**src/rtl/seg7_pkg.sv**
```systemverilog
`default_nettype none
// ============================================================================
//  Module   : seg7_pkg
//  Purpose  : Shared constants for the seven-segment scan controller:
//             bus register offsets, MASK reset value, hex segment codes
//             ({G,F,E,D,C,B,A}, active-high) and the slot phase type.
//  Revision : 1.0  initial release
// ============================================================================
package seg7_pkg;

  // Bus register map (wr_addr / rd_addr); offset 3 is reserved.
  localparam logic [1:0] SEG7_DATA = 2'd0;
  localparam logic [1:0] SEG7_MASK = 2'd1;
  localparam logic [1:0] SEG7_DP   = 2'd2;

  // All eight digits enabled out of reset.
  localparam logic [7:0] SEG7_MASK_RST = 8'hFF;

  // Hex glyphs, bit order {G,F,E,D,C,B,A}.
  localparam logic [6:0] SEG7_HEX_0 = 7'h3F;
  localparam logic [6:0] SEG7_HEX_1 = 7'h06;
  localparam logic [6:0] SEG7_HEX_2 = 7'h5B;
  localparam logic [6:0] SEG7_HEX_3 = 7'h4F;
  localparam logic [6:0] SEG7_HEX_4 = 7'h66;
  localparam logic [6:0] SEG7_HEX_5 = 7'h6D;
  localparam logic [6:0] SEG7_HEX_6 = 7'h7D;
  localparam logic [6:0] SEG7_HEX_7 = 7'h07;
  localparam logic [6:0] SEG7_HEX_8 = 7'h7F;
  localparam logic [6:0] SEG7_HEX_9 = 7'h6F;
  localparam logic [6:0] SEG7_HEX_A = 7'h77;
  localparam logic [6:0] SEG7_HEX_B = 7'h7C;
  localparam logic [6:0] SEG7_HEX_C = 7'h39;
  localparam logic [6:0] SEG7_HEX_D = 7'h5E;
  localparam logic [6:0] SEG7_HEX_E = 7'h79;
  localparam logic [6:0] SEG7_HEX_F = 7'h71;

  // Each digit slot opens with a ghost-blanking gap, then shows the digit.
  typedef enum logic {
    PH_BLANK = 1'b0,
    PH_SHOW  = 1'b1
  } seg7_phase_e;

endpackage
`default_nettype wire

```
**src/rtl/seg7_hex_decode.sv**
```systemverilog
`default_nettype none
// ============================================================================
//  Module   : seg7_hex_decode
//  Purpose  : Combinational 4-bit nibble to seven-segment glyph decoder.
//  Ports    : i_nib [3:0]  nibble to display
//             o_seg [6:0]  segments {G,F,E,D,C,B,A}, active-high
//  Revision : 1.0  initial release
// ============================================================================
module seg7_hex_decode
  import seg7_pkg::*;
(
  input  logic [3:0] i_nib,
  output logic [6:0] o_seg
);

  always_comb begin
    o_seg = 7'h00;
    case (i_nib)
      4'h0: o_seg = SEG7_HEX_0;
      4'h1: o_seg = SEG7_HEX_1;
      4'h2: o_seg = SEG7_HEX_2;
      4'h3: o_seg = SEG7_HEX_3;
      4'h4: o_seg = SEG7_HEX_4;
      4'h5: o_seg = SEG7_HEX_5;
      4'h6: o_seg = SEG7_HEX_6;
      4'h7: o_seg = SEG7_HEX_7;
      4'h8: o_seg = SEG7_HEX_8;
      4'h9: o_seg = SEG7_HEX_9;
      4'hA: o_seg = SEG7_HEX_A;
      4'hB: o_seg = SEG7_HEX_B;
      4'hC: o_seg = SEG7_HEX_C;
      4'hD: o_seg = SEG7_HEX_D;
      4'hE: o_seg = SEG7_HEX_E;
      default: o_seg = SEG7_HEX_F;
    endcase
  end

endmodule
`default_nettype wire

```
**src/rtl/seg7_scan_ctrl.sv**
```systemverilog
`default_nettype none
// ============================================================================
//  Module   : seg7_scan_ctrl
//  Purpose  : Memory-mapped eight-digit seven-segment scan controller.
//             Holds DATA / MASK / DP registers and time-multiplexes the
//             digits onto shared segment lines, with a blank gap at the
//             start of every digit slot to suppress ghosting.
//  Params   : SCAN_DIV  clocks per digit slot (>= GHOST+2)
//             GHOST     blank clocks at the start of each slot
//  Ports    : fpga_clk, fpga_rst (async, active-high)
//             wr_en, wr_addr[1:0], wr_data[31:0]   register write port
//             rd_addr[1:0], rd_data[31:0]          registered readback
//             dig_en[7:0]                          digit anodes, one-hot/zero
//             DN_A..DN_G, DN_DP                    segments, active-high
//  Options  : SEG7_LZB_EN  defined -> leading-zero blanking on digits 7..1
//  Revision : 1.0  initial release
// ============================================================================
module seg7_scan_ctrl
  import seg7_pkg::*;
#(
  parameter int SCAN_DIV = 20000,
  parameter int GHOST    = 200
) (
  input  logic        fpga_clk,
  input  logic        fpga_rst,
  input  logic        wr_en,
  input  logic [1:0]  wr_addr,
  input  logic [31:0] wr_data,
  input  logic [1:0]  rd_addr,
  output logic [31:0] rd_data,
  output logic [7:0]  dig_en,
  output logic        DN_A,
  output logic        DN_B,
  output logic        DN_C,
  output logic        DN_D,
  output logic        DN_E,
  output logic        DN_F,
  output logic        DN_G,
  output logic        DN_DP
);

  localparam int               CNT_W    = (SCAN_DIV > 1) ? $clog2(SCAN_DIV) : 1;
  localparam logic [CNT_W-1:0] CNT_LAST = CNT_W'(SCAN_DIV - 1);
  localparam logic [CNT_W-1:0] CNT_SHOW = CNT_W'(GHOST);

  logic [CNT_W-1:0] r_cnt;
  logic [2:0]       r_idx;
  logic [31:0]      r_data;
  logic [7:0]       r_mask;
  logic [7:0]       r_dp;
  logic [31:0]      r_rd_data;
  logic [7:0]       r_dig_en;
  logic [6:0]       r_seg;
  logic             r_dp_out;

  seg7_phase_e      w_phase;
  logic [3:0]       w_nib;
  logic [6:0]       w_seg;
  logic             w_supp;
  logic             w_lit;
  logic [31:0]      w_rd_next;

  // --------------------------------------------------------------------------
  // Scan timebase: cnt walks the slot, idx steps to the next digit on wrap.
  // Bus writes never touch these, so a write cannot disturb slot timing.
  // --------------------------------------------------------------------------
  always_ff @(posedge fpga_clk or posedge fpga_rst) begin
    if (fpga_rst) begin
      r_cnt <= '0;
      r_idx <= 3'd0;
    end else if (r_cnt == CNT_LAST) begin
      r_cnt <= '0;
      r_idx <= r_idx + 3'd1;
    end else begin
      r_cnt <= r_cnt + CNT_W'(1);
    end
  end

  // --------------------------------------------------------------------------
  // Register file write port; offset 3 is silently dropped.
  // --------------------------------------------------------------------------
  always_ff @(posedge fpga_clk or posedge fpga_rst) begin
    if (fpga_rst) begin
      r_data <= 32'h0;
      r_mask <= SEG7_MASK_RST;
      r_dp   <= 8'h00;
    end else if (wr_en) begin
      case (wr_addr)
        SEG7_DATA: r_data <= wr_data;
        SEG7_MASK: r_mask <= wr_data[7:0];
        SEG7_DP:   r_dp   <= wr_data[7:0];
        default:   ;
      endcase
    end
  end

  // Readback mux samples the pre-write register value, so a same-cycle
  // read of a register being written returns the old contents.
  always_comb begin
    w_rd_next = 32'h0;
    case (rd_addr)
      SEG7_DATA: w_rd_next = r_data;
      SEG7_MASK: w_rd_next = {24'h0, r_mask};
      SEG7_DP:   w_rd_next = {24'h0, r_dp};
      default:   w_rd_next = 32'h0;
    endcase
  end

  // --------------------------------------------------------------------------
  // Digit selection and decode.
  // --------------------------------------------------------------------------
  assign w_phase = (r_cnt < CNT_SHOW) ? PH_BLANK : PH_SHOW;
  assign w_nib   = r_data[{r_idx, 2'b00} +: 4];

  seg7_hex_decode u_hex_decode (
    .i_nib (w_nib),
    .o_seg (w_seg)
  );

`ifdef SEG7_LZB_EN
  // A digit is a leading zero when it and every more-significant nibble
  // are zero. Digit 0 always shows; a lit decimal point keeps the digit on.
  logic [7:0] w_lead_zero;
  assign w_lead_zero[0] = 1'b0;
  for (genvar gi = 1; gi < 8; gi++) begin : g_lead_zero
    assign w_lead_zero[gi] = ~|r_data[31:4*gi];
  end
  assign w_supp = w_lead_zero[r_idx] & ~r_dp[r_idx];
`else
  assign w_supp = 1'b0;
`endif

  assign w_lit = (w_phase == PH_SHOW) & r_mask[r_idx] & ~w_supp;

  // --------------------------------------------------------------------------
  // Output registers: every pin is a flop, one clock behind scan state.
  // --------------------------------------------------------------------------
  always_ff @(posedge fpga_clk or posedge fpga_rst) begin
    if (fpga_rst) begin
      r_dig_en  <= 8'h00;
      r_seg     <= 7'h00;
      r_dp_out  <= 1'b0;
      r_rd_data <= 32'h0;
    end else begin
      r_dig_en  <= w_lit ? (8'h01 << r_idx) : 8'h00;
      r_seg     <= w_lit ? w_seg : 7'h00;
      r_dp_out  <= w_lit & r_dp[r_idx];
      r_rd_data <= w_rd_next;
    end
  end

  assign rd_data = r_rd_data;
  assign dig_en  = r_dig_en;
  assign {DN_G, DN_F, DN_E, DN_D, DN_C, DN_B, DN_A} = r_seg;
  assign DN_DP   = r_dp_out;

endmodule
`default_nettype wire
```
**config.mk**
```make
export PLATFORM = asap7
export DESIGN_NAME = seg7_scan_ctrl
export DESIGN_NICKNAME = d
export VERILOG_FILES = /design/src/rtl/seg7_pkg.sv /design/src/rtl/seg7_hex_decode.sv /design/src/rtl/seg7_scan_ctrl.sv
export SDC_FILE = /design/constraint.sdc
export NUM_CORES = 1
export LEC_CHECK = 0
export BUFFER_PORTS_ARGS = -buffer_cell BUFx2_ASAP7_75t_R
export CAP_MARGIN = 15
export CORE_MARGIN = 0.5
export CORE_UTILIZATION = 30
export CORNER = BC
export DETAILED_ROUTE_END_ITERATION = 16
export MAX_ROUTING_LAYER = M5
export PLACE_DENSITY = 0.56
export REMOVE_ABC_BUFFERS = 1
export SKIP_LAST_GASP = 1
export SYNTH_ARGS = -nofsm -noshare
export SYNTH_HDL_FRONTEND = slang
export SYNTH_SLANG_ARGS = --single-unit
```
**constraint.sdc**
```tcl
# times in ps, capacitances in fF
create_clock -name fpga_clk -period 360 [get_ports fpga_clk]
set_input_delay 0 -clock fpga_clk [delete_from_list [all_inputs] [get_ports fpga_clk]]
set_output_delay 0 -clock fpga_clk [all_outputs]
set_load 2 [all_outputs]
```
==> results of run 1 <==
[worst min-delay path: cells and delay by family]
family | cells | cell delay [ps]
buf+inv | 2 | 17
simple gates | 2 | 45
compound gates | 1 | 12
[state kept, by name, summed over array words and instances, names as in the netlist]
name,cells
r_dp,8
r_mask,8
r_idx,3
dig_en,8
r_cnt,15
r_data,32
DN_DP,1
rd_data,32
r_seg,7
[kinds of logic after synthesis]
family,Yosys count
AO/OA/AOI/OAI,108
XOR/XNOR,12
adder cells (fa/ha/maj),1
buffers and inverters,100
flip-flops,114
other,1
AND/OR/NAND/NOR,188
[final timing paths]
check / from / endpoint / depth (start not counted)
worst max-delay path: r_idx[1]$_DFFE_PP0P_ / r_seg[6]$_DFF_PP0_ / 8
worst min-delay path: wr_en / r_mask[6]$_DFFE_PP1P_ / 5
worst max register to register: r_idx[1]$_DFFE_PP0P_ / r_seg[6]$_DFF_PP0_ / 8
worst min register to register: r_cnt[0]$_DFF_PP0_ / r_cnt[0]$_DFF_PP0_ / 0
max in group asynchronous: fpga_rst / r_mask[0]$_DFFE_PP1P_ / 7
min in group asynchronous: fpga_rst / r_data[21]$_DFFE_PP0P_ / 7
[placed cells by master, fill, tap and decap left out, types with 2 or more instances in the layout]
master         n
AND2x2        23
AND3x1         9
AND4x1         5
AND5x1         2
AO21x1        15
AO33x2         2
AOI21x1        6
BUFx10        16
BUFx2        271
BUFx3          3
BUFx6f         2
DFFASRHQNx1  114
INVx1         69
INVx3          4
INVx4          4
INVx5          4
NAND2x1       78
NOR2x1        35
OA211x2       15
OA21x2        53
OAI21x1        5
OAI22x1        8
OR2x2          4
OR3x1         19
OR3x2          2
OR3x4          2
TIEHIx1      114
XNOR2x2        6
XOR2x2         5
[power groups by stage]
stage          clock (mW)  combinational (mW)  sequential, mW
2_1_floorplan           0               0.180           0.465
3_3_place_gp            0               0.220           0.473
3_5_place_dp            0               0.222           0.472
4_1_cts             0.545               0.280           0.465
5_1_grt             0.563               0.298           0.468
6_report            0.537               0.284           0.465
[layout make-up]
type / instances / area (um^2) / area share [%]
sequential: 114 / 43.2 / 38.8
multi-input combinational: 309 / 31.3 / 28.0
timing repair buffer: 276 / 20.6 / 18.4
tie: 114 / 4.99 / 4.47
clock buffer: 20 / 3.85 / 3.45
tap: 120 / 3.50 / 3.14
inverter: 71 / 3.15 / 2.82
clock inverter: 11 / 0.977 / 0.876
[routing by layer]
metal / global-route usage, % / up-vias / wire, um
M1: - / 2325 / -
M2: 16.8 / 3223 / 709
M3: 13.4 / 212 / 794
M4: 2.05 / 61 / 91
M5: 2.01 / 0 / 42
M6: - / 0 / 0
M7: - / - / 0
[through the flow]
stage | cells | hold WS (ps)
after floorplan | 608 | -5.11
after global placement | 819 | 16.5
after detailed placement | 820 | 16.6
after CTS | 1022 | -12.1
after global routing | 1035 | 0.00386
final | 1035 | -0.674
==> summary.txt, run 1 <==
Worst Skew: 5.64 ps
Ys Warns: 1
Worst Hold Class: input pin to flip-flop
Largest family of logic cells by synthesized area: simple AND/OR/NAND/NOR gates
Post-Syn Area per Cell: 0.153 um^2
CTS root buf: BUFx4
CTS Buffer Depth: 2
DRT iter0 DRCs: 133
CTS resizes: 0
Setup ws final: 60.2 ps
Fillers: 1414
Final Net Count: 942
Place WS: 66.1 ps
Peak VDD IR: 0.00382 V
Seq/Total Area, Yosys: 54.1%
IO Pins: 87
Die Ht: 17.3 um
Worst-path cell chain: INVx2 > NAND2x1 > AO33x2 > AOI211x1 > BUFx3 > NAND2x1 > AO21x1 > OA211x2
Via-per-instance ratio: 5.62
Critical Path AT: 355 ps
Clk network pwr share: 41.8%
Clk sinks: 114
Netlist cell types: 41
Slew Limit Headroom: 26.6%
Buffers plus inverters on the worst setup path: 2
Final WL: 1640 um
Top delay family on crit path: compound AO/OA/AOI/OAI gates
Cells after synthesis: 524
Share of cells above drive strength 1: 47.1%
Global-route usage over all layers: 9.04%
Synth-to-layout area growth: 39.5%
Pint: 895 uW
Mean routed wirelength per cell: 1.58 um
CP Data Required Time: 415 ps
Antenna-violating nets left: 0
Unrepaired setup endpoints after global routing: no
Post-synthesis compound-gate area fraction: 14.9%
R2R setup slack: 60 ps
Top-count cell post-synth: DFFASRHQNx1
Setup TNS: 0 ps
CP Class: flip-flop to flip-flop
CP max stage delay: 75 ps
Post-cts hold buffer count: 171
Setup Viol. Count Final: 0
Die area: 300 um^2
Critical path's slowest cell: DFFASRHQNx1
Fmax: 3340 MHz
DP Wirelength: 1080 um
Synth area leader: DFFASRHQNx1
Synth cell count leaders: DFFASRHQNx1 (114), NAND2x1 (78), INVx1 (70)
Core Region: 263 um^2
Post-layout util: 42.3%
Failing checks: negative hold slack
Final hold vios: 1
Antenna diodes: 0
Htree depth: 4
Worst hold slack: -0.674 ps
Buffers on Ports: 86
Crit path launch type: flip-flop
Leak pwr: 55.5 nW
TritonCTS clock tree: built
Min Tclk post-route: 300 ps
Inserted Clock Buffers: 17
Routability cong.: 0.597
Synth Register Bits: 114
Post-synth top area share: 54.1%
Max-capacitance violation count: 0
Top FF cell, synth: DFFASRHQNx1
Post-CTS setup buffers: 0
Xor/xnor share of the synthesized area: 2.43%
CP most frequent cell: NAND2x1
TritonRoute pass-1 iters: 3
Number of global-route vias before repair: 5487
Finished Cell Area: 111 um^2
Global route overflow: 0
Post-synthesis adder-cell area fraction: 0.164%
Worst skew pair latency: 64 ps
Reg clk slew, reported paths: 11 ps
Seq pwr share: 36.1%
Crit-path max FO: 16
First-pass GRT wire length: 2660 um
Largest cells by area after synthesis: DFFASRHQNx1 (54%), NAND2x1 (8.5%), OA21x2 (6.8%)
Asr flop ratio synth: 100%
Starting Density: 30.3%
Post-Syn Area: 79.9 um^2
Sw Ratio: 30.4%
Num rows: 60
Fraction of the mapped netlist area in simple logic gates: 21.7%
Psw: 391 uW
Largest net degree at the start of global routing: 65
Total power: 1.29 mW
Worst slew pin tran: 235 ps
Pins over their slew limit: 0
DIE WIDTH: 17.3 um
Period Utilization, post-route: 83.3%
Combinational Power Share: 22.1%
# DRC: 0
Critical Path Sink Type: flip-flop
DP Area: 93.3 um^2
Via count: 5821
Cell Pwr Density: 11500 mW/mm^2
Status: finished, violations left
Note: power is estimated with default switching activity, not from simulation.
==> run 2: changes to the inputs <==
Settings changed: PLACE_DENSITY 0.56 to 0.58.
Clock period 360 ps to 260 ps, I/O delays scaled along.
==> run 2 against run 1 <==
Worst hold slack better by 3.1 ps. Die area stayed put. Sequential power up 38%. Via count rose by 1.7%. First-iteration DRC count fell by 13%. Fmax rose by 20%. The flow now finishes without violations. Routed wire length increased by 2.9%. Global-route usage increased by 0.22 points. Cell area grew 0.99%. Critical path type unchanged. Largest cell class unchanged. Largest power group unchanged.
==> summary.txt, run 2 (synthesis results as in run 1) <==
Peak VDD IR: 0.00616 V
Final Net Count: 948
Die area: 300 um^2
Final hold vios: 0
Die Ht: 17.3 um
Mean routed wirelength per cell: 1.62 um
RR Endpoint: r_seg[3]$_DFF_PP0_
Unrepaired setup endpoints after global routing: no
Finished Cell Area: 113 um^2
Buffers on Ports: 86
Period Utilization, post-route: 96.2%
Cell Pwr Density: 16800 mW/mm^2
Critical Path AT: 296 ps
Largest net degree at the start of global routing: 33
IO Pins: 87
Crit-path max FO: 10
Max-capacitance violation count: 0
Min Tclk post-route: 250 ps
Worst Skew: 4.02 ps
Setup ws final: 10.0 ps
Inserted Clock Buffers: 17
Htree depth: 4
Critical Path Sink Type: flip-flop
Starting Density: 30.3%
Reg clk slew, reported paths: 10 ps
M3 WL post-DR: 817 um
# DRC: 0
Total power: 1.89 mW
DIE WIDTH: 17.3 um
Pins over their slew limit: 0
Leak pwr: 57.2 nW
Worst Hold Class: input pin to flip-flop
Hold Startpoint: wr_data[22]
Core Region: 263 um^2
CP Class: flip-flop to flip-flop
Global route overflow: 0
Buffers plus inverters on the worst setup path: 1
Top Metal Used: M5
Setup Viol. Count Final: 0
Most common cell after layout, fill and taps aside: BUFx2
Synth-to-layout area growth: 40.9%
M4 routed WL: 107 um
Top delay family on crit path: simple AND/OR/NAND/NOR gates
DP Area: 94.1 um^2
Crit path launch type: flip-flop
Routability cong.: 0.592
Hold endpoint: r_data[22]$_DFFE_PP0P_
Number of global-route vias before repair: 5543
Worst R2R Start: r_idx[0]$_DFFE_PP0P_
CP startpoint: r_idx[0]$_DFFE_PP0P_
CP Data Required Time: 306 ps
Final WL: 1690 um
DRT iter0 DRCs: 116
First-pass GRT wire length: 2740 um
CTS Buffer Depth: 2
Num rows: 60
CP max stage delay: 54 ps
TritonCTS clock tree: built
Via count: 5920
DP Wirelength: 1100 um
TritonRoute pass-1 iters: 4
Fmax: 4000 MHz
R2R setup slack: 10 ps
Worst-path cell chain: BUFx6f > AND2x2 > AO33x2 > AO221x1 > NAND2x1 > OR2x2 > AND4x1
Via-per-instance ratio: 5.70
Fillers: 1372
Antenna diodes: 0
Critical path's slowest cell: DFFASRHQNx1
Share of cells above drive strength 1: 47.3%
Worst slew pin tran: 123 ps
Global-route usage over all layers: 9.26%
Most frequent cells in the layout: BUFx2 (265), DFFASRHQNx1 (114), TIEHIx1 (114), NAND2x1 (78), INVx1 (69)
Clk sinks: 114
Hold path cells: 6
Antenna-violating nets left: 0
FF-to-FF path depth: 7
Post-CTS setup buffers: 0
Worst skew pair latency: 62 ps
CTS root buf: BUFx4
Slew Limit Headroom: 61.4%
Post-layout util: 42.8%
Status: complete, no violations
WL M2: 713 um
Place WS: 13.4 ps
==> run 2: repair_timing <==
item | in CTS | in global routing
hold buffers | 173 | 5
hold endpoints to repair | 96 | 4
endpoints found under the setup margin | 0 | 0
gates resized for setup | 0 | 0
==> run 2: worst max-delay path by stage <==
stage	to	depth (start not counted)
finish	r_seg[3]$_DFF_PP0_	7
floorplan	r_seg[0]$_DFF_PP0_	7
detailed placement	r_seg[3]$_DFF_PP0_	7
global route	r_seg[3]$_DFF_PP0_	7
CTS	r_seg[3]$_DFF_PP0_	7
global placement	r_seg[3]$_DFF_PP0_	7
==> run 2: layout make-up <==
cell class	count	area (um^2)	area share [%]
sequential	114	43.2	38.4
tap	120	3.50	3.11
inverter	71	3.15	2.80
timing repair buffer	282	20.9	18.6
clock buffer	28	5.48	4.87
clock inverter	1	0.0729	0.0647
multi-input combinational	309	31.3	27.8
tie	114	4.99	4.43
==> run 2: tightest hold or removal path, stage by stage <==
cell and delay [ps]:
BUFx2 10, BUFx2 12, BUFx2 12, BUFx2 12, OA21x2 15, BUFx2 12
==> run 2: metrics by stage <==
stage               hold slack [ps]  TNS, ps  std cells
detailed placement             16.6        0        832
CTS                           -12.1        0       1034
floorplan                     -5.11    -1392        608
finish                         2.47        0       1039
global route                  0.773        0       1039
global placement               16.5        0        832
==> run 2: routing by layer <==
metal | global-route usage, % | vias to the layer above
M6 | - | 0
M5 | 2.19 | 0
M4 | 1.82 | 60
M7 | - | -
M3 | 13.8 | 276
M1 | - | 2335
M2 | 17.3 | 3249
==> run 2: report_power, final <==
group          switching (mW)  total, mW  internal (mW)
clock network           0.268      0.852          0.583
logic                   0.171      0.392          0.221
registers              0.0654      0.643          0.577
total                   0.504       1.89           1.38
==> run 3: changes to the inputs <==
Settings changed: RECOVER_POWER set to 25.
==> run 3 against run 2 <==
Via count about the same. Final cell count is the same. First-iteration DRC count unchanged. Global-route usage is the same. Power about the same. Routed wire length about the same. Register-to-register slack hardly changed. Die area did not move. Fmax hardly changed. Combinational power about the same. Critical path type unchanged. Largest power group unchanged.
==> summary.txt, run 3 (synthesis results as in run 1) <==
Reg clk slew, reported paths: 10 ps
Critical path's slowest cell: DFFASRHQNx1
CTS Buffer Depth: 2
Hold Startpoint: wr_data[22]
CP Data Required Time: 306 ps
Min Tclk post-route: 250 ps
Hold endpoint: r_data[22]$_DFFE_PP0P_
Most frequent cells in the layout: BUFx2 (269), DFFASRHQNx1 (114), TIEHIx1 (114), NAND2x1 (78), INVx1 (70)
Critical Path AT: 296 ps
Htree depth: 4
Inserted Clock Buffers: 17
Die area: 300 um^2
Worst-path cell chain: BUFx6f > AND2x2 > AO33x2 > AO221x1 > NAND2x1 > OR2x2 > AND4x1
Fillers: 1376
CTS resizes: 0
Worst slew pin tran: 123 ps
Worst skew pair latency: 62 ps
Final Net Count: 948
FF-to-FF path depth: 7
# DRC: 0
Slew Limit Headroom: 61.4%
Buffers on Ports: 86
Peak VDD IR: 0.00616 V
Seq pwr share: 34.1%
TritonCTS clock tree: built
Crit path launch type: flip-flop
Core Region: 263 um^2
DRT iter0 DRCs: 116
Antenna-violating nets left: 0
Most common cell after layout, fill and taps aside: BUFx2
Die Ht: 17.3 um
Period Utilization, post-route: 96.1%
Hold path cells: 6
Number of global-route vias before repair: 5543
IO Pins: 87
DIE WIDTH: 17.3 um
Share of cells above drive strength 1: 47.2%
Max-capacitance violation count: 0
Setup Viol. Count Final: 0
Psw: 504 uW
Worst Skew: 4.02 ps
Clk network pwr share: 45.2%
R2R setup slack: 10 ps
Num rows: 60
Global route overflow: 0
Setup ws final: 10.0 ps
Area of the multi-input gates: 31.3 um^2
Antenna diodes: 0
CTS root buf: BUFx4
Post-cts hold buffer count: 173
Post-CTS setup buffers: 0
Via count: 5924
Total power: 1.89 mW
Mean routed wirelength per cell: 1.62 um
First-pass GRT wire length: 2740 um
Place WS: 13.4 ps
Global-route usage over all layers: 9.26%
CP max stage delay: 54 ps
Fmax: 4000 MHz
Unrepaired setup endpoints after global routing: no
Combinational Power Share: 20.8%
Worst Hold Class: input pin to flip-flop
RR Endpoint: r_seg[3]$_DFF_PP0_
Worst R2R Start: r_idx[0]$_DFFE_PP0P_
Pins over their slew limit: 0
Via-per-instance ratio: 5.70
Cell Pwr Density: 16800 mW/mm^2
TritonRoute pass-1 iters: 4
Routability cong.: 0.592
Leak pwr: 57.1 nW
DP Wirelength: 1100 um
Largest net degree at the start of global routing: 33
Pint: 1.38 mW
Final hold vios: 0
Post-layout util: 42.7%
Status: complete, no violations
Final WL: 1680 um
Sw Ratio: 26.7%
Synth-to-layout area growth: 40.8%
CP Class: flip-flop to flip-flop
Starting Density: 30.3%
Critical Path Sink Type: flip-flop
Clk sinks: 114
Crit-path max FO: 10
Storage cell area: 43.2 um^2
## run 3: cell count changes in the layout (fill, tap and decap cells not counted)
cell	previous run	this run
BUFx2	265	269
BUFx3	16	12
INVx1	69	70
INVx3	2	1
## run 3: metrics by stage
stage / cells / area (um^2) / hold WS, ps / setup TNS, ps
global placement: 832 / 94.1 / 16.5 / 0
finish: 1039 / 113 / 2.46 / 0
floorplan: 608 / 82.6 / -5.11 / -1392
global route: 1039 / 113 / 0.773 / 0
detailed placement: 832 / 94.1 / 16.6 / 0
CTS: 1034 / 112 / -12.1 / 0
## run 3: power by group through the flow
stage               logic, mW  clock network [mW]  registers (mW)
floorplan               0.249                   0           0.644
global placement        0.306                   0           0.654
detailed placement      0.307                   0           0.653
CTS                     0.389               0.862           0.644
global route            0.412               0.882           0.648
finish                  0.391               0.852           0.643
## run 3: layer usage
layer | vias to the layer above | wire (um) | GRT usage (%)
M7 | - | 0 | -
M6 | 0 | 0 | -
M5 | 0 | 46 | 2.19
M4 | 60 | 108 | 1.82
M3 | 280 | 817 | 13.8
M2 | 3249 | 712 | 17.3
M1 | 2335 | - | -
## run 3: final cells by class
class / count / area share [%]
Inverter: 71 / 2.77
Sequential cell: 114 / 38.4
Clock buffer: 28 / 4.87
Clock inverter: 1 / 0.0648
Tap cell: 120 / 3.11
Multi-Input combinational cell: 309 / 27.8
Timing Repair Buffer: 282 / 18.6
Tie cell: 114 / 4.43
## run 3: how the worst max path moves through the flow
stage / start / end / slack [ps] / cells past startpoint
after floorplan: r_idx[1]$_DFFE_PP0P_ / r_seg[0]$_DFF_PP0_ / -99 / 7
after global placement: r_idx[0]$_DFFE_PP0P_ / r_seg[3]$_DFF_PP0_ / 18 / 7
after detailed placement: r_idx[0]$_DFFE_PP0P_ / r_seg[3]$_DFF_PP0_ / 13 / 7
after CTS: r_idx[0]$_DFFE_PP0P_ / r_seg[3]$_DFF_PP0_ / 11 / 7
after global routing: r_idx[0]$_DFFE_PP0P_ / r_seg[3]$_DFF_PP0_ / 2 / 7
final: r_idx[0]$_DFFE_PP0P_ / r_seg[3]$_DFF_PP0_ / 10 / 7
## run 3: critical path, delay by kind of cell, from the launching register on
kind / cells / cell delay, ps
buf+inv: 1 / 23
flops: 1 / 54
compound gates: 2 / 74
simple gates: 4 / 81
